--- config.mk ---
export PLATFORM = ihp-sg13g2
export DESIGN_NAME = dma_bus_arbiter_flat
export DESIGN_NICKNAME = d
export VERILOG_FILES = /design/src/rtl/dma_bus_arbiter_pkg.sv /design/src/rtl/dma_bus_arbiter_if.sv /design/src/rtl/dma_bus_arbiter_grant_watchdog.sv /design/src/rtl/dma_bus_arbiter.sv /design/src/flat_wrapper.sv
export SDC_FILE = /design/constraint.sdc
export NUM_CORES = 1
export LEC_CHECK = 0
export BUFFER_PORTS_ARGS = -buffer_cell sg13g2_buf_1
export CAP_MARGIN = 20
export CORE_MARGIN = 20
export CORE_UTILIZATION = 60
export DETAILED_ROUTE_END_ITERATION = 12
export GPL_TIMING_DRIVEN = 1
export PLACE_DENSITY = 0.87
export SETUP_SLACK_MARGIN = 0.2
export SLEW_MARGIN = 25
export SYNTH_ARGS = -nofsm -noshare
export SYNTH_HDL_FRONTEND = slang
export SYNTH_HIERARCHICAL = 1
export SYNTH_SLANG_ARGS = --single-unit
--- constraint.sdc ---
create_clock -name CLK -period 4.5 [get_ports CLK]
set_input_delay 0 -clock CLK [delete_from_list [all_inputs] [get_ports CLK]]
set_output_delay 0 -clock CLK [all_outputs]
set_load 0.005 [all_outputs]
--- src/rtl/dma_bus_arbiter_pkg.sv ---
// -----------------------------------------------------------------------------
// dma_bus_arbiter_pkg
//   Definitions shared by the DMA bus arbiter and the DMA engine: the arbiter
//   state encoding, the transfer-counter word size and the grant-watchdog
//   counter width.
//   Ports: none (package).
// -----------------------------------------------------------------------------
package dma_bus_arbiter_pkg;

    // Word size shared with the DMA engine; default width of xfer_cnt.
    localparam int WORD_SIZE = 16;

    // Grant watchdog counter width (timeouts up to 255 cycles).
    localparam int WD_WIDTH = 8;

    typedef enum logic [2:0] {
        ARB_IDLE,
        ARB_CMD,
        ARB_WAIT_BR,
        ARB_GRANT,
        ARB_RELEASE
    } arb_state_t;

endpackage

--- src/rtl/dma_bus_arbiter_if.sv ---
// -----------------------------------------------------------------------------
// dma_bus_arbiter_if
//   Groups the CPU / DMA / bus-mux handshake signals around the arbiter.
//   Signals:
//     dev_irq, cpu_mem_busy, BR, dma_irq       driven by the environment
//     cmd, BG, cpu_stall, done_irq,
//     err_timeout, xfer_cnt[CNT_WIDTH]         driven by the arbiter
//   Modports:
//     master : environment side (CPU core, DMA controller, device)
//     slave  : arbiter side
// -----------------------------------------------------------------------------
interface dma_bus_arbiter_if
    import dma_bus_arbiter_pkg::*;
#(
    parameter int CNT_WIDTH = WORD_SIZE
);
    logic                 dev_irq;
    logic                 cpu_mem_busy;
    logic                 BR;
    logic                 dma_irq;
    logic                 cmd;
    logic                 BG;
    logic                 cpu_stall;
    logic                 done_irq;
    logic                 err_timeout;
    logic [CNT_WIDTH-1:0] xfer_cnt;

    modport master (
        output dev_irq, cpu_mem_busy, BR, dma_irq,
        input  cmd, BG, cpu_stall, done_irq, err_timeout, xfer_cnt
    );

    modport slave (
        input  dev_irq, cpu_mem_busy, BR, dma_irq,
        output cmd, BG, cpu_stall, done_irq, err_timeout, xfer_cnt
    );

endinterface

--- src/rtl/dma_bus_arbiter_grant_watchdog.sv ---
// -----------------------------------------------------------------------------
// dma_bus_arbiter_grant_watchdog
//   Counts consecutive grant cycles and flags when the grant has lasted
//   TIMEOUT cycles.
//   Ports:
//     CLK      in   rising-edge clock
//     reset_n  in   synchronous active-low reset
//     clr      in   clear counter (held while not granting)
//     en       in   count this cycle (high while granting)
//     expired  out  this is the TIMEOUT-th consecutive grant cycle
// -----------------------------------------------------------------------------
module dma_bus_arbiter_grant_watchdog
    import dma_bus_arbiter_pkg::*;
#(
    parameter int TIMEOUT = 32
) (
    input  logic CLK,
    input  logic reset_n,
    input  logic clr,
    input  logic en,
    output logic expired
);

    localparam logic [WD_WIDTH-1:0] LIMIT = WD_WIDTH'(TIMEOUT - 1);

    logic [WD_WIDTH-1:0] cnt;

    always_ff @(posedge CLK) begin
        if (!reset_n)
            cnt <= '0;
        else if (clr)
            cnt <= '0;
        else if (en)
            cnt <= cnt + WD_WIDTH'(1);
    end

    // Counter reads 0 in the first grant cycle, so equality with TIMEOUT-1
    // marks the TIMEOUT-th grant cycle.
    assign expired = en && (cnt == LIMIT);

endmodule

--- src/rtl/dma_bus_arbiter.sv ---
// -----------------------------------------------------------------------------
// dma_bus_arbiter
//   CPU-side bus controller for the DMA engine. Converts a device interrupt
//   into a one-cycle DMA command, grants the memory bus to the DMA once the
//   CPU is idle on the bus, stalls the CPU while the DMA owns the bus, and
//   reclaims the bus on DMA-done, early BR drop or grant timeout.
//   Parameters:
//     GRANT_TIMEOUT  max consecutive BG cycles before forced reclaim (2..255)
//     CNT_WIDTH      width of the completed-transfer counter
//   Ports:
//     CLK      in  rising-edge clock
//     reset_n  in  synchronous active-low reset
//     bus      dma_bus_arbiter_if.slave
//              in : dev_irq, cpu_mem_busy, BR, dma_irq
//              out: cmd, BG, cpu_stall, done_irq, err_timeout, xfer_cnt
// -----------------------------------------------------------------------------
module dma_bus_arbiter
    import dma_bus_arbiter_pkg::*;
#(
    parameter int GRANT_TIMEOUT = 32,
    parameter int CNT_WIDTH     = WORD_SIZE
) (
    input  logic                 CLK,
    input  logic                 reset_n,
    dma_bus_arbiter_if.slave     bus
);

    arb_state_t state, state_n;

    logic                 expired;
    logic                 done_n;
    logic                 err_set;
    logic                 stall_n;

    logic                 cmd_q;
    logic                 bg_q;
    logic                 stall_q;
    logic                 done_q;
    logic                 err_q;
    logic [CNT_WIDTH-1:0] cnt_q;

    dma_bus_arbiter_grant_watchdog #(
        .TIMEOUT (GRANT_TIMEOUT)
    ) u_grant_watchdog (
        .CLK     (CLK),
        .reset_n (reset_n),
        .clr     (state != ARB_GRANT),
        .en      (state == ARB_GRANT),
        .expired (expired)
    );

    always_ff @(posedge CLK) begin
        if (!reset_n)
            state <= ARB_IDLE;
        else
            state <= state_n;
    end

    always_comb begin
        state_n = state;
        done_n  = 1'b0;
        err_set = 1'b0;
        case (state)
            ARB_IDLE:    if (bus.dev_irq) state_n = ARB_CMD;
            ARB_CMD:     state_n = ARB_WAIT_BR;
            ARB_WAIT_BR: if (bus.BR && !bus.cpu_mem_busy) state_n = ARB_GRANT;
            ARB_GRANT: begin
                // Completion has priority over a coinciding timeout.
                if (bus.dma_irq) begin
                    state_n = ARB_RELEASE;
                    done_n  = 1'b1;
                end else if (expired) begin
                    state_n = ARB_RELEASE;
                    err_set = 1'b1;
                end else if (!bus.BR) begin
                    state_n = ARB_RELEASE;
                end
            end
            ARB_RELEASE: state_n = ARB_IDLE;
            default:     state_n = ARB_IDLE;
        endcase

        // Stall while the DMA owns or is about to own the bus; in WAIT_BR the
        // stall follows a registered copy of BR so no input reaches an output
        // combinationally.
        stall_n = (state_n == ARB_GRANT) || (state_n == ARB_RELEASE) ||
                  ((state_n == ARB_WAIT_BR) && bus.BR);
    end

    // All outputs are flops loaded from the next-state decode, so each one
    // lines up with the state it belongs to.
    always_ff @(posedge CLK) begin
        if (!reset_n) begin
            cmd_q   <= 1'b0;
            bg_q    <= 1'b0;
            stall_q <= 1'b0;
            done_q  <= 1'b0;
            err_q   <= 1'b0;
            cnt_q   <= '0;
        end else begin
            cmd_q   <= (state_n == ARB_CMD);
            bg_q    <= (state_n == ARB_GRANT);
            stall_q <= stall_n;
            done_q  <= done_n;
            if (err_set)
                err_q <= 1'b1;
            if (done_n)
                cnt_q <= cnt_q + CNT_WIDTH'(1);
        end
    end

    assign bus.cmd         = cmd_q;
    assign bus.BG          = bg_q;
    assign bus.cpu_stall   = stall_q;
    assign bus.done_irq    = done_q;
    assign bus.err_timeout = err_q;
    assign bus.xfer_cnt    = cnt_q;

endmodule

--- src/flat_wrapper.sv ---
// flat-port wrapper written by rule: the top's interface ports become plain ports
module dma_bus_arbiter_flat import dma_bus_arbiter_pkg::*;
#(
    parameter int GRANT_TIMEOUT = 32,
    parameter int CNT_WIDTH     = WORD_SIZE
)
  (CLK, reset_n, bus_dev_irq, bus_cpu_mem_busy, bus_BR, bus_dma_irq, bus_cmd, bus_BG, bus_cpu_stall, bus_done_irq, bus_err_timeout, bus_xfer_cnt);
  dma_bus_arbiter_if #(.CNT_WIDTH(CNT_WIDTH)) bus_i ();
  input  logic CLK;
  input  logic reset_n;
  input wire logic [$bits(bus_i.dev_irq)-1:0] bus_dev_irq;
  input wire logic [$bits(bus_i.cpu_mem_busy)-1:0] bus_cpu_mem_busy;
  input wire logic [$bits(bus_i.BR)-1:0] bus_BR;
  input wire logic [$bits(bus_i.dma_irq)-1:0] bus_dma_irq;
  output wire logic [$bits(bus_i.cmd)-1:0] bus_cmd;
  output wire logic [$bits(bus_i.BG)-1:0] bus_BG;
  output wire logic [$bits(bus_i.cpu_stall)-1:0] bus_cpu_stall;
  output wire logic [$bits(bus_i.done_irq)-1:0] bus_done_irq;
  output wire logic [$bits(bus_i.err_timeout)-1:0] bus_err_timeout;
  output wire logic [$bits(bus_i.xfer_cnt)-1:0] bus_xfer_cnt;
  assign bus_i.dev_irq = bus_dev_irq;
  assign bus_i.cpu_mem_busy = bus_cpu_mem_busy;
  assign bus_i.BR = bus_BR;
  assign bus_i.dma_irq = bus_dma_irq;
  assign bus_cmd = bus_i.cmd;
  assign bus_BG = bus_i.BG;
  assign bus_cpu_stall = bus_i.cpu_stall;
  assign bus_done_irq = bus_i.done_irq;
  assign bus_err_timeout = bus_i.err_timeout;
  assign bus_xfer_cnt = bus_i.xfer_cnt;
  dma_bus_arbiter #(.GRANT_TIMEOUT(GRANT_TIMEOUT), .CNT_WIDTH(CNT_WIDTH)) u_core (.CLK(CLK), .reset_n(reset_n), .bus(bus_i));
endmodule
## Word-level counts from Yosys, hierarchy flattened

Index checks and enable logic that the tools add are counted.

| operators by class | value |
|---|---|
| reduce and logical (&&, ||, !) cells | 8 |
| bitwise gates (word level) | 1 |
| mux-type cells | 11 |
| equal/unequal tests | 9 |
| add/subtract/negate cells | 2 |

Operators by type and width:

| kind | count |
|---|---|
| $add A16 B1 Y16 const B | 1 |
| $mux W3 | 5 |
| $eq A3 B2 Y1 const B | 4 |
| $pmux W3 S4 | 1 |
| $add A8 B1 Y8 const B | 1 |
| $eq A8 B5 Y1 const B | 1 |
| $eq A3 B1 Y1 const B | 2 |
| $mux W1 | 5 |
| $eq A3 B3 Y1 const B | 1 |
| $logic_and A1 B1 Y1 | 3 |
| $logic_not A3 Y1 | 1 |
| $ne A3 B2 Y1 const B | 1 |
| $logic_or A1 B1 Y1 | 2 |
| $reduce_or A2 Y1 | 1 |
| $logic_not A1 Y1 | 1 |
| $not A1 Y1 | 1 |

| storage, ports and cells | value |
|---|---|
| register bits | 32 |
| input port bits | 6 |

## Logic depth before layout (Yosys ltp)

Gate-level depths: netlist (run 1).

| depth | value |
|---|---|
| word-level depth | 8 |
| depth in mapped cells | 10 |

## By module

The synthesis (run 1) kept the hierarchy.

By module, submodules not included:

| module | cells an instance | times used | area each (µm²) |
|---|---|---|---|
| dma_bus_arbiter | 125 | 1 | 2141.0 |
| dma_bus_arbiter_grant_watchdog | 40 | 1 | 731.2 |

## Least setup slack after synthesis (run 1)

No wires, ideal clock.

| path | value |
|---|---|
| path kind | flip-flop to flip-flop |
| start point | register u_core.state[0] |
| end point | register u_core.state[0] |
| setup time | 124 ps |
| path buffers | 1 |
| path slack | 3063 ps |
| period minus slack after synthesis | 1437 ps |
| required time | 4376 ps |
| arrival | 1313 ps |
| cell stages (with the launch flop) | 10 |
| cells stage by stage | dfrbpq_1 -> nand3b_1 -> buf_2 -> inv_1 -> and4_2 -> nand3_1 -> nor4_1 -> nor3_1 -> a21oi_1 -> o21ai_1 |

| on the way | value |
|---|---|
| cells in the longest elaborated chain, start to end | 5 |
| elaborated cells between the ends (all ways) | 11 |

Ends and longest elaborated chain:

| item | RTL line | source |
|---|---|---|
| start, declared | dma_bus_arbiter.sv:28 | `arb_state_t state, state_n;` |
| start signal, assigned | dma_bus_arbiter.sv:56 | `state <= state_n;` |
| $eq A3 B2 Y1 | dma_bus_arbiter.sv:48 | `.en (state == ARB_GRANT),` |
| $logic_and A1 B1 Y1 | dma_bus_arbiter_grant_watchdog.sv:39 | `assign expired = en && (cnt == LIMIT);` |
| net u_core.expired | dma_bus_arbiter.sv:30 | `logic expired;` |
| $mux W3 | dma_bus_arbiter.sv:72 | `end else if (expired) begin` |
| $mux W3 | dma_bus_arbiter.sv:69 | `if (bus.dma_irq) begin` |
| $pmux W3 S4 | dma_bus_arbiter.sv:63 | `case (state)` |

The timed path passes the listed nets, and every way through them passes these cells.
A chain may end at the register's enable or synchronous reset.

## Worst setup path after layout (run 1)

| path | value |
|---|---|
| start point | register u_core.state[1] |
| end point | register u_core.bg_q (netlist: u_core/bus.BG) |

| on the way | value |
|---|---|
| cells in the longest elaborated chain, start to end | 6 |
| elaborated cells between the ends (all ways) | 12 |

Ends and longest elaborated chain:

| item | RTL line | source |
|---|---|---|
| $eq A3 B2 Y1 | dma_bus_arbiter.sv:48 |  |
| $logic_and A1 B1 Y1 | dma_bus_arbiter_grant_watchdog.sv:39 |  |
| net u_core.expired | dma_bus_arbiter.sv:30 |  |
| $mux W3 | dma_bus_arbiter.sv:72 |  |
| $mux W3 | dma_bus_arbiter.sv:69 |  |
| $pmux W3 S4 | dma_bus_arbiter.sv:63 |  |
| $eq A3 B2 Y1 | dma_bus_arbiter.sv:102 | `bg_q <= (state_n == ARB_GRANT);` |
| end signal, assigned | dma_bus_arbiter.sv:102 |  |
| end, declared | dma_bus_arbiter.sv:36 | `logic bg_q;` |

The timed path passes the listed nets, and every way through them passes these cells.

==> results of run 1 <==
==> through the flow <==
step / hold WS [ns] / instance area (sq um) / util, %
final: 0.00879 / 3410 / 77.2
after global routing: 0.0111 / 3410 / 77.2
after CTS: 0.00396 / 3410 / 77.2
after detailed placement: 0.176 / 3290 / 74.6
after global placement: 0.170 / 3290 / 74.6
after floorplan: 0.0846 / 3090 / -
==> final cells by class <==
cell class                 instances  area, sq um  area share (%)
timing repair buffer              34          265            7.78
clock buffer                       9         81.6            2.40
multi-input combinational        115         1190            34.9
tie                               32          232            6.82
inverter                          13         70.8            2.08
sequential                        32         1570            46.0
==> cells in the mapped netlist (all sizes together) <==
library cell and n:
xor2 2, a21oi 7, xnor2 8, nand2b 1
nand3b 1, o21ai 7, nand3 8, or3 4
mux2 9, tiehi 2, a21o 1, nor3 9
nor2 26, dfrbpq 32, inv 13, nand2 11
nor2b 1, and4 2, and2 9, and3 2
nand4 4, buf 3, nor4 3
==> registers in the layout, indices dropped and copies added, names as in the netlist <==
signal / cells
u_core/bus.xfer_cnt: 16
u_core/state: 3
u_core/bus.cmd: 1
u_core/bus.BG: 1
u_core/bus.done_irq: 1
u_core/u_grant_watchdog/cnt: 8
u_core/bus.err_timeout: 1
u_core/bus.cpu_stall: 1
==> critical path, cell delays in order (launching register included) <==
cell      delay, ns
dfrbpq_1       0.25
nand3b_1       0.13
inv_1          0.11
and4_2         0.22
nand3_1        0.13
nor4_1         0.19
nor3_1         0.12
a21oi_1        0.13
nor2_1         0.07
==> cells by family after synthesis <==
group | Yosys count | share of synthesized area [%]
and+or+nand+nor | 81 | 25.8
DFF | 32 | 54.6
buffers and inverters | 16 | 3.54
AOI/OAI and AO/OA | 15 | 4.86
xor gates and xnor gates | 10 | 5.05
muxes | 9 | 5.69
other | 2 | 0.505
==> power breakdown <==
group | switching, mW | internal [mW]
clock network | 0.0596 | 0.0391
logic | 0.0111 | 0.00490
registers | 0.00176 | 0.387
==> layer usage <==
metal | vias up | wire length [um] | track usage (%)
Metal1 | 689 | - | -
Metal2 | 542 | 2660 | 16.1
Metal3 | 22 | 1930 | 8.45
Metal4 | 0 | 98 | 0
Metal5 | - | 0 | 0
==> final timing paths <==
path	to	slack [ns]	from
worst min-delay path	u_core/bus.done_irq$_SDFF_PN0_	0.009	bus_dma_irq
worst max register to register	u_core/bus.BG$_SDFF_PN0_	3.02	u_core/state[1]$_SDFF_PN0_
worst max-delay path	u_core/bus.BG$_SDFF_PN0_	3.02	u_core/state[1]$_SDFF_PN0_
worst min register to register	u_core/bus.err_timeout$_SDFFE_PN0P_	0.33	u_core/bus.err_timeout$_SDFFE_PN0P_
==> impl_metrics.env, run 1 <==
export IMPL_clock_sinks=32
export IMPL_worstSetupPathType="flip-flop to flip-flop"
export IMPL_cap_violations=0
export IMPL_synth_area_sq_um=2870
export IMPL_worstPathRequired_ns=4.61
export IMPL_tightest_slew_ns=0.288
export IMPL_ctsRootBufferMaster="buf_2"
export IMPL_place_ws_ns=3.08
export IMPL_setup_tns_final_ns=0
export IMPL_max_vdd_ir_drop_uv=1490
export IMPL_synthDominantCellAreaShare_pct=54.6
export IMPL_path_clk_slew_ns=0.06
export IMPL_drc_errors=0
export IMPL_clk_latency_ns=0.24
export IMPL_cts_hold_buffers_added=2
export IMPL_grt_max_degree=9
export IMPL_timing_fmax_mhz=674
export IMPL_power_density_nw_per_um2=148
export IMPL_die_height_um=109
export IMPL_synth_cells=165
export IMPL_ctsResizeCount=0
export IMPL_ys_seq_area_share_pct=54.6
export IMPL_wl_per_cell_um=19.9
export IMPL_grt_ovfl_total=0
export IMPL_die_w_um=109
export IMPL_cts_tree="done"
export IMPL_fin_crit_sh_pct=32.9
export IMPL_drv_slew=0
export IMPL_end_kind="flip-flop"
export IMPL_die_area_sq_um=11900
export IMPL_grt_pass1_vias=1317
export IMPL_htreeDepth=3
export IMPL_antenna_found_initial=0
export IMPL_routed_wl_um=4690
export IMPL_syn_area_per_cell_sq_um=17.4
export IMPL_grt_pass1_wl_um=7800
export IMPL_cp_max_fo=6
export IMPL_fin_nets=243
export IMPL_coreArea_sq_um=4410
export IMPL_rsz0062_at_grt="no"
export IMPL_ys_warn_count=5
export IMPL_synth_area_leader_cell="dfrbpq_1"
export IMPL_finalNonFillerCells=235
export IMPL_setup_ws_ns=3.02
export IMPL_period_needed_ns=1.48
export IMPL_cts_setup_buffers=0
export IMPL_cts_max_path_buffers=2
export IMPL_critPathArrivalTime_ns=1.59
export IMPL_p_leak_nw=75.7
export IMPL_setup_viol=0
export IMPL_drv_fanout=0
export IMPL_diodes=0
export IMPL_route_vias_total=1253
export IMPL_ys_types=27
export IMPL_yosys_top_cells_area="dfrbpq_1, nor2_1, mux2_1"
export IMPL_cp_start_kind="flip-flop"
export IMPL_max_slew_margin_rel_pct=88.5
export IMPL_area_delta_synth_final_pct=18.6
export IMPL_dpl_cell_count=224
export IMPL_drive_above_1_share_pct=5.11
export IMPL_num_tap_cells=0
export IMPL_fillCellCount=201
export IMPL_portBuffers=26
export IMPL_skew_ns=0.00994
export IMPL_drt_iter0_drc=44
export IMPL_grt_use_total_pct=5.89
export IMPL_place_gp_congestion=0.523
export IMPL_worstHoldPathType="primary input to flip-flop"
export IMPL_rows=17
export IMPL_synth_seq_cells=32
export IMPL_reg2reg_depth=8
export IMPL_initial_core_util_pct=65.1
export IMPL_hold_viol=0
export IMPL_avgViaCountPerCell=5.33
export IMPL_status="finished, final reports clean"
export IMPL_layout_common_cells="buf_1, dfrbpq_1, tiehi"
export IMPL_ant_nets=0
export IMPL_p_total_mw=0.504
export IMPL_io_pins=27
export IMPL_dr_pass1_iters=4
export IMPL_holdPathStages=3
export IMPL_dp_hpwl_um=3680
export IMPL_cts_buffers=9
No activity file was read; power rests on OpenSTA's default activity.
==> run 2: changes to the inputs <==
--- a/config.mk
+++ b/config.mk
@@ -5,13 +5,15 @@
 export SDC_FILE = /design/constraint.sdc
 export NUM_CORES = 1
 export LEC_CHECK = 0
+export ABC_AREA = 1
 export BUFFER_PORTS_ARGS = -buffer_cell sg13g2_buf_1
 export CAP_MARGIN = 20
+export CORE_ASPECT_RATIO = 0.8
 export CORE_MARGIN = 20
-export CORE_UTILIZATION = 60
+export CORE_UTILIZATION = 55
 export DETAILED_ROUTE_END_ITERATION = 12
 export GPL_TIMING_DRIVEN = 1
-export PLACE_DENSITY = 0.87
+export PLACE_DENSITY = 0.81
 export SETUP_SLACK_MARGIN = 0.2
 export SLEW_MARGIN = 25
 export SYNTH_ARGS = -nofsm -noshare
==> constraint.sdc (replaced) <==
create_clock -name CLK -period 1.45 [get_ports CLK]
set_input_delay 0 -clock CLK [delete_from_list [all_inputs] [get_ports CLK]]
set_output_delay 0 -clock CLK [all_outputs]
set_load 0.005 [all_outputs]
==> impl_metrics.env, run 2 <==
export IMPL_cp_start_kind="flip-flop"
export IMPL_initial_core_util_pct=61.2
export IMPL_synth_area_sq_um=2700
export IMPL_ys_warn_count=5
export IMPL_synth_main_ff_cell="dfrbpq_1"
export IMPL_max_vdd_ir_drop_uv=4580
export IMPL_drv_fanout=0
export IMPL_period_needed_ns=1.77
export IMPL_route_metal4_wl_um=784
export IMPL_area_delta_synth_final_pct=49.4
export IMPL_drc_errors=0
export IMPL_end_kind="flip-flop"
export IMPL_worstPathRequired_ns=1.55
export IMPL_skew_ns=0.00871
export IMPL_dr_pass1_iters=4
export IMPL_grt_use_total_pct=6.96
export IMPL_cts_tree="done"
export IMPL_grt_pass1_vias=1466
export IMPL_yosys_top_cells_area="dfrbpq_1, nor2_1, nor3_1"
export IMPL_die_w_um=118
export IMPL_dpl_cell_count=228
export IMPL_route_vias_total=1732
export IMPL_synth_seq_cells=32
export IMPL_die_height_um=103
export IMPL_worstHoldPathType="primary input to flip-flop"
export IMPL_wl_metal2_um=3710
export IMPL_grt_ovfl_total=0
export IMPL_reg2reg_setup_slack_ns=-0.32
export IMPL_fin_crit_sh_pct=122
export IMPL_cts_buffers=9
export IMPL_max_slew_margin_rel_pct=91.5
export IMPL_clkPwrFrac_pct=28.9
export IMPL_syn_area_per_cell_sq_um=16.3
export IMPL_place_gp_congestion=0.495
export IMPL_p_leak_nw=59.4
export IMPL_finalNonFillerCells=296
export IMPL_clock_sinks=32
export IMPL_synth_most_common_cell="dfrbpq_1"
export IMPL_ys_seq_area_share_pct=58.1
export IMPL_status="finished with violations"
export IMPL_path_clk_slew_ns=0.05
export IMPL_avgViaCountPerCell=5.85
export IMPL_synthDominantCellAreaShare_pct=58.1
export IMPL_die_area_sq_um=12100
export IMPL_cap_violations=0
export IMPL_largest_register_ffs=16
export IMPL_rows=15
export IMPL_clk_latency_ns=0.22
export IMPL_drv_slew=0
export IMPL_setup_ws_ns=-0.319
export IMPL_grt_max_degree=9
export IMPL_tightest_slew_ns=0.212
export IMPL_drt_iter0_drc=239
export IMPL_diodes=0
export IMPL_wl_per_cell_um=25.7
export IMPL_routed_wl_um=7610
export IMPL_ys_types=20
export IMPL_layout_commonest_cell="buf_1"
export IMPL_route_metal3_wl_um=3110
export IMPL_synth_area_leader_cell="dfrbpq_1"
export IMPL_coreArea_sq_um=4410
export IMPL_hold_viol=0
export IMPL_synth_cells=166
export IMPL_p_sw_mw=0.284
export IMPL_ys_top_cells_by_count="dfrbpq_1, nor2_1, inv_1, nor3_1, nand2_1"
export IMPL_ant_nets=0
export IMPL_num_tap_cells=0
export IMPL_setup_viol=16
export IMPL_io_pins=27
export IMPL_timing_fmax_mhz=565
export IMPL_cp_max_fo=4
export IMPL_worstSetupPathType="flip-flop to flip-flop"
export IMPL_p_int_mw=1.51
export IMPL_portBuffers=26
export IMPL_critPathArrivalTime_ns=1.87
export IMPL_power_density_nw_per_um2=445
export IMPL_violations="setup timing"
export IMPL_antenna_found_initial=0
export IMPL_place_ws_ns=-0.0325
export IMPL_p_seq_share_pct=67.5
export IMPL_grt_pass1_wl_um=9240
export IMPL_cts_max_path_buffers=2
export IMPL_fin_nets=297
export IMPL_layout_common_cells="buf_1, tiehi, dfrbpq_1"
export IMPL_htreeDepth=3
export IMPL_dp_hpwl_um=3540
export IMPL_combPwrFrac_pct=3.6
export IMPL_p_sw_share_pct=15.8
export IMPL_ctsRootBufferMaster="buf_4"
export IMPL_rsz0062_at_grt="yes"
export IMPL_drive_above_1_share_pct=24.3
export IMPL_setup_tns_final_ns=-2.18
export IMPL_p_total_mw=1.79
[run 2: changes by cell type in the layout (fill, tap and decap cells not counted), moves of 6 or more]
cell | previous run | this run
and2_1 | 9 | 0
buf_1 | 32 | 70
buf_4 | 0 | 9
inv_1 | 13 | 19
mux2_1 | 9 | 0
nor2_2 | 0 | 7
nor3_2 | 0 | 13
xnor2_1 | 8 | 0
[run 2: routing by layer]
layer / track usage [%] / vias up / share of wire [%]
Metal5: 0 / - / 0.053
Metal1: - / 779 / -
Metal3: 9.57 / 134 / 41
Metal2: 18.8 / 817 / 49
Metal4: 0.735 / 2 / 10
[run 2: metrics by stage]
stage / area, sq um / util (%) / hold WS, ns
final: 4030 / 91.4 / 0.0777
after global routing: 4030 / 91.4 / 0.0798
after CTS: 3680 / 83.4 / 0.0337
after detailed placement: 3160 / 71.6 / 0.172
after global placement: 3160 / 71.6 / 0.180
after floorplan: 2930 / - / 0.0903
[run 2: worst paths after layout]
| path | startpoint | to | cells past startpoint |
|---|---|---|---|
| worst max-delay path | u_core/state[1]$_SDFF_PN0_ | u_core/bus.xfer_cnt[11]$_SDFFE_PN0P_ | 12 |
| worst min-delay path | bus_dma_irq | u_core/bus.err_timeout$_SDFFE_PN0P_ | 4 |
| worst max register to register | u_core/state[1]$_SDFF_PN0_ | u_core/bus.xfer_cnt[11]$_SDFFE_PN0P_ | 12 |
| worst min register to register | u_core/u_grant_watchdog/cnt[3]$_SDFFE_PP0P_ | u_core/u_grant_watchdog/cnt[3]$_SDFFE_PP0P_ | 2 |
[run 2: final cells by class]
type,count,area [sq um]
fill,113,379
sequential,32,1570
timing repair buffer,86,833
clock buffer,16,181
inverter,25,154
multi-input combinational,105,1060
tie,32,232
[run 2: repair_timing]
item | in CTS | in global routing
setup buffers | 32 | 17
pin swaps | 10 | 12
setup endpoints to repair | 13 | 21
hold buffers | 3 | 0
gates resized for setup | 13 | 38
endpoints found under the hold margin | 5 | 0
cloned | 0 | 0
[run 2: cell families (layout without fill, tap and decap cells)]
logic type | count (synthesis) | count (layout) | synth area share, %
simple gates | 94 | 94 | 31.9
buf+inv | 27 | 127 | 5.78
compound gates | 11 | 11 | 3.70
flops | 32 | 32 | 58.1
other cells | 2 | 32 | 0.538
[run 2: power by group through the flow]
stage                     clock network (mW)  logic (mW)  registers (mW)
after floorplan                            0      0.0288            1.22
after global placement                     0      0.0413            1.22
after detailed placement                   0      0.0420            1.22
after CTS                              0.509      0.0526            1.21
after global routing                   0.557      0.0723            1.21
final                                  0.518      0.0655            1.21
[run 2: critical path, stage by stage (launching register included)]
cell      delay, ns
dfrbpq_2       0.21
nand3_1        0.12
buf_1          0.10
nor2_2         0.07
nand3_1        0.18
nor3_2         0.15
nand4_1        0.20
nor3_2         0.18
buf_1          0.13
buf_1          0.08
buf_1          0.08
buf_2          0.09
nor3_2         0.03
==> run 3: changes to the inputs <==
--- a/config.mk
+++ b/config.mk
@@ -9,7 +9,7 @@
 export BUFFER_PORTS_ARGS = -buffer_cell sg13g2_buf_1
 export CAP_MARGIN = 20
 export CORE_ASPECT_RATIO = 0.8
-export CORE_MARGIN = 20
+export CORE_MARGIN = 30
 export CORE_UTILIZATION = 55
 export DETAILED_ROUTE_END_ITERATION = 12
 export GPL_TIMING_DRIVEN = 1
==> impl_metrics.env, run 3 (synthesis results as in run 2) <==
export IMPL_route_vias_total=1598
export IMPL_wl_per_cell_um=22.2
export IMPL_layout_common_cells="buf_1, tiehi, dfrbpq_1"
export IMPL_critPathMostFrequentCell="buf_1"
export IMPL_rsz0062_at_grt="yes"
export IMPL_fillCellCount=161
export IMPL_avgViaCountPerCell=5.47
export IMPL_drv_slew=0
export IMPL_endpoint="u_core/bus.xfer_cnt[6]$_SDFFE_PN0P_"
export IMPL_crit_family="buffers and inverters"
export IMPL_dp_hpwl_um=3830
export IMPL_rows=16
export IMPL_clk_latency_ns=0.22
export IMPL_antenna_found_initial=0
export IMPL_clkPwrFrac_pct=28.4
export IMPL_timing_fmax_mhz=653
export IMPL_cts_tree="done"
export IMPL_power_density_nw_per_um2=456
export IMPL_ant_nets=0
export IMPL_max_slew_margin_rel_pct=91.6
export IMPL_reg2reg_depth=16
export IMPL_ctsRootBufferMaster="buf_4"
export IMPL_grt_use_total_pct=4.72
export IMPL_fin_crit_sh_pct=106
export IMPL_place_gp_congestion=0.507
export IMPL_cp_depth=16
export IMPL_cp_max_fo=2
export IMPL_end_kind="flip-flop"
export IMPL_portBuffers=26
export IMPL_grt_pass1_vias=1443
export IMPL_period_needed_ns=1.53
export IMPL_hold_viol=0
export IMPL_status="finished with violations"
export IMPL_drive_above_1_share_pct=24.7
export IMPL_grt_max_degree=9
export IMPL_io_pins=27
export IMPL_htreeDepth=3
export IMPL_diodes=0
export IMPL_area_delta_synth_final_pct=44.6
export IMPL_grt_ovfl_total=0
export IMPL_tightest_slew_ns=0.210
export IMPL_drt_iter0_drc=78
export IMPL_p_int_mw=1.51
export IMPL_multi_input_area_sq_um=1080
export IMPL_p_leak_nw=78.6
export IMPL_drc_errors=0
export IMPL_seq_area_sq_um=1580
export IMPL_critPathSlowestCell="dfrbpq_2"
export IMPL_combPwrFrac_pct=3.7
export IMPL_layout_commonest_cell="buf_1"
export IMPL_setup_tns_final_ns=-0.609
export IMPL_utilization_pct=82.9
export IMPL_cts_buffers=9
export IMPL_worstPathRequired_ns=1.54
export IMPL_clock_sinks=32
export IMPL_worstSetupPathType="flip-flop to flip-flop"
export IMPL_worstHoldPathType="primary input to flip-flop"
export IMPL_slowest_delay_ns=0.20
export IMPL_num_tap_cells=0
export IMPL_reg2reg_setup_slack_ns=-0.08
export IMPL_crit_chain="inv_4 -> nand3_1 -> nor2_2 -> nand3_1 -> buf_1 -> buf_1 -> buf_1 -> buf_1 -> buf_1 -> buf_1 -> buf_1 -> buf_1 -> buf_2 -> nor2_2 -> nor2_2 -> nor3_2"
export IMPL_initial_core_util_pct=57.4
export IMPL_setup_viol=13
export IMPL_hp_start="bus_dma_irq"
export IMPL_die_height_um=123
export IMPL_drv_fanout=0
export IMPL_p_seq_share_pct=67.9
export IMPL_die_w_um=138
export IMPL_cts_max_path_buffers=2
export IMPL_path_clk_slew_ns=0.04
export IMPL_reg2reg_to="u_core/bus.xfer_cnt[6]$_SDFFE_PN0P_"
export IMPL_cap_violations=0
export IMPL_largest_register_ffs=16
export IMPL_dr_pass1_iters=4
export IMPL_setup_ws_ns=-0.0813
export IMPL_worstSetupStartpoint="u_core/state[2]$_SDFF_PN0_"
export IMPL_cp_start_kind="flip-flop"
export IMPL_fin_nets=293
export IMPL_die_area_sq_um=17000
export IMPL_grt_pass1_wl_um=9040
export IMPL_max_vdd_ir_drop_uv=2830
export IMPL_coreArea_sq_um=4700
export IMPL_rr_startpoint="u_core/state[2]$_SDFF_PN0_"
export IMPL_skew_ns=0.00742
export IMPL_p_sw_share_pct=15.1
export IMPL_routed_wl_um=6490
export IMPL_p_sw_mw=0.268
export IMPL_critPathArrivalTime_ns=1.62
export IMPL_violations="setup timing"
export IMPL_critPathBufInv=10
## run 3: tightest hold or removal path: stages
cell and delay, ns:
buf_1 0.08, inv_1 0.06, nand3_1 0.06, a21oi_1 0.07
## run 3: routing by layer
| metal | wire length (um) | global-route usage (%) |
|---|---|---|
| Metal3 | 2460 | 6.82 |
| Metal2 | 3440 | 12.7 |
| Metal4 | 582 | 0 |
| Metal5 | 4 | 0 |
## run 3: area by class of cell
type | instances | area share (%)
Sequential cell | 32 | 40.4
Multi-Input combinational cell | 105 | 27.8
Timing Repair Buffer | 82 | 17.2
Tie cell | 32 | 5.95
Clock buffer | 16 | 4.65
Inverter | 25 | 4.00
## run 3: worst min path at each step
| stage | endpoint | slack [ns] | cells after the start |
|---|---|---|---|
| 3_3_place_gp | u_core/bus.cmd$_SDFF_PN0_ | 0.18 | 3 |
| 3_5_place_dp | u_core/bus.cmd$_SDFF_PN0_ | 0.17 | 3 |
| 2_1_floorplan | u_core/bus.xfer_cnt[14]$_SDFFE_PN0P_ | 0.09 | 2 |
| 4_1_cts | u_core/bus.err_timeout$_SDFFE_PN0P_ | 0.04 | 4 |
| 5_1_grt | u_core/bus.err_timeout$_SDFFE_PN0P_ | 0.09 | 4 |
| 6_report | u_core/bus.err_timeout$_SDFFE_PN0P_ | 0.09 | 4 |
## run 3: repair_timing
item	4_1_cts	5_1_grt
hold buffers	3	0
setup buffers	33	11
pin swaps	14	16
gates resized for setup	18	26
endpoints found under the setup margin	11	20
endpoints found under the hold margin	5	0
## run 3: through the flow
| step | power (mW) | setup slack, ns | hold slack [ns] | instance area, sq um | instances |
|---|---|---|---|---|---|
| detailed placement | 1.27 | -0.0665 | 0.172 | 3170 | 229 |
| floorplan | 1.25 | 0.0366 | 0.0903 | 2930 | 196 |
| global route | 1.83 | -0.211 | 0.0899 | 3900 | 292 |
| global placement | 1.27 | 0.0287 | 0.180 | 3170 | 229 |
| finish | 1.78 | -0.0813 | 0.0864 | 3900 | 292 |
| CTS | 1.77 | 0.0241 | 0.0388 | 3700 | 281 |
## run 3: power by group through the flow
stage	logic, mW	registers, mW	clock network [mW]
2_1_floorplan	0.0288	1.22	0
3_3_place_gp	0.0421	1.22	0
3_5_place_dp	0.0427	1.22	0
4_1_cts	0.0533	1.21	0.507
5_1_grt	0.0715	1.21	0.545
6_report	0.0651	1.21	0.506
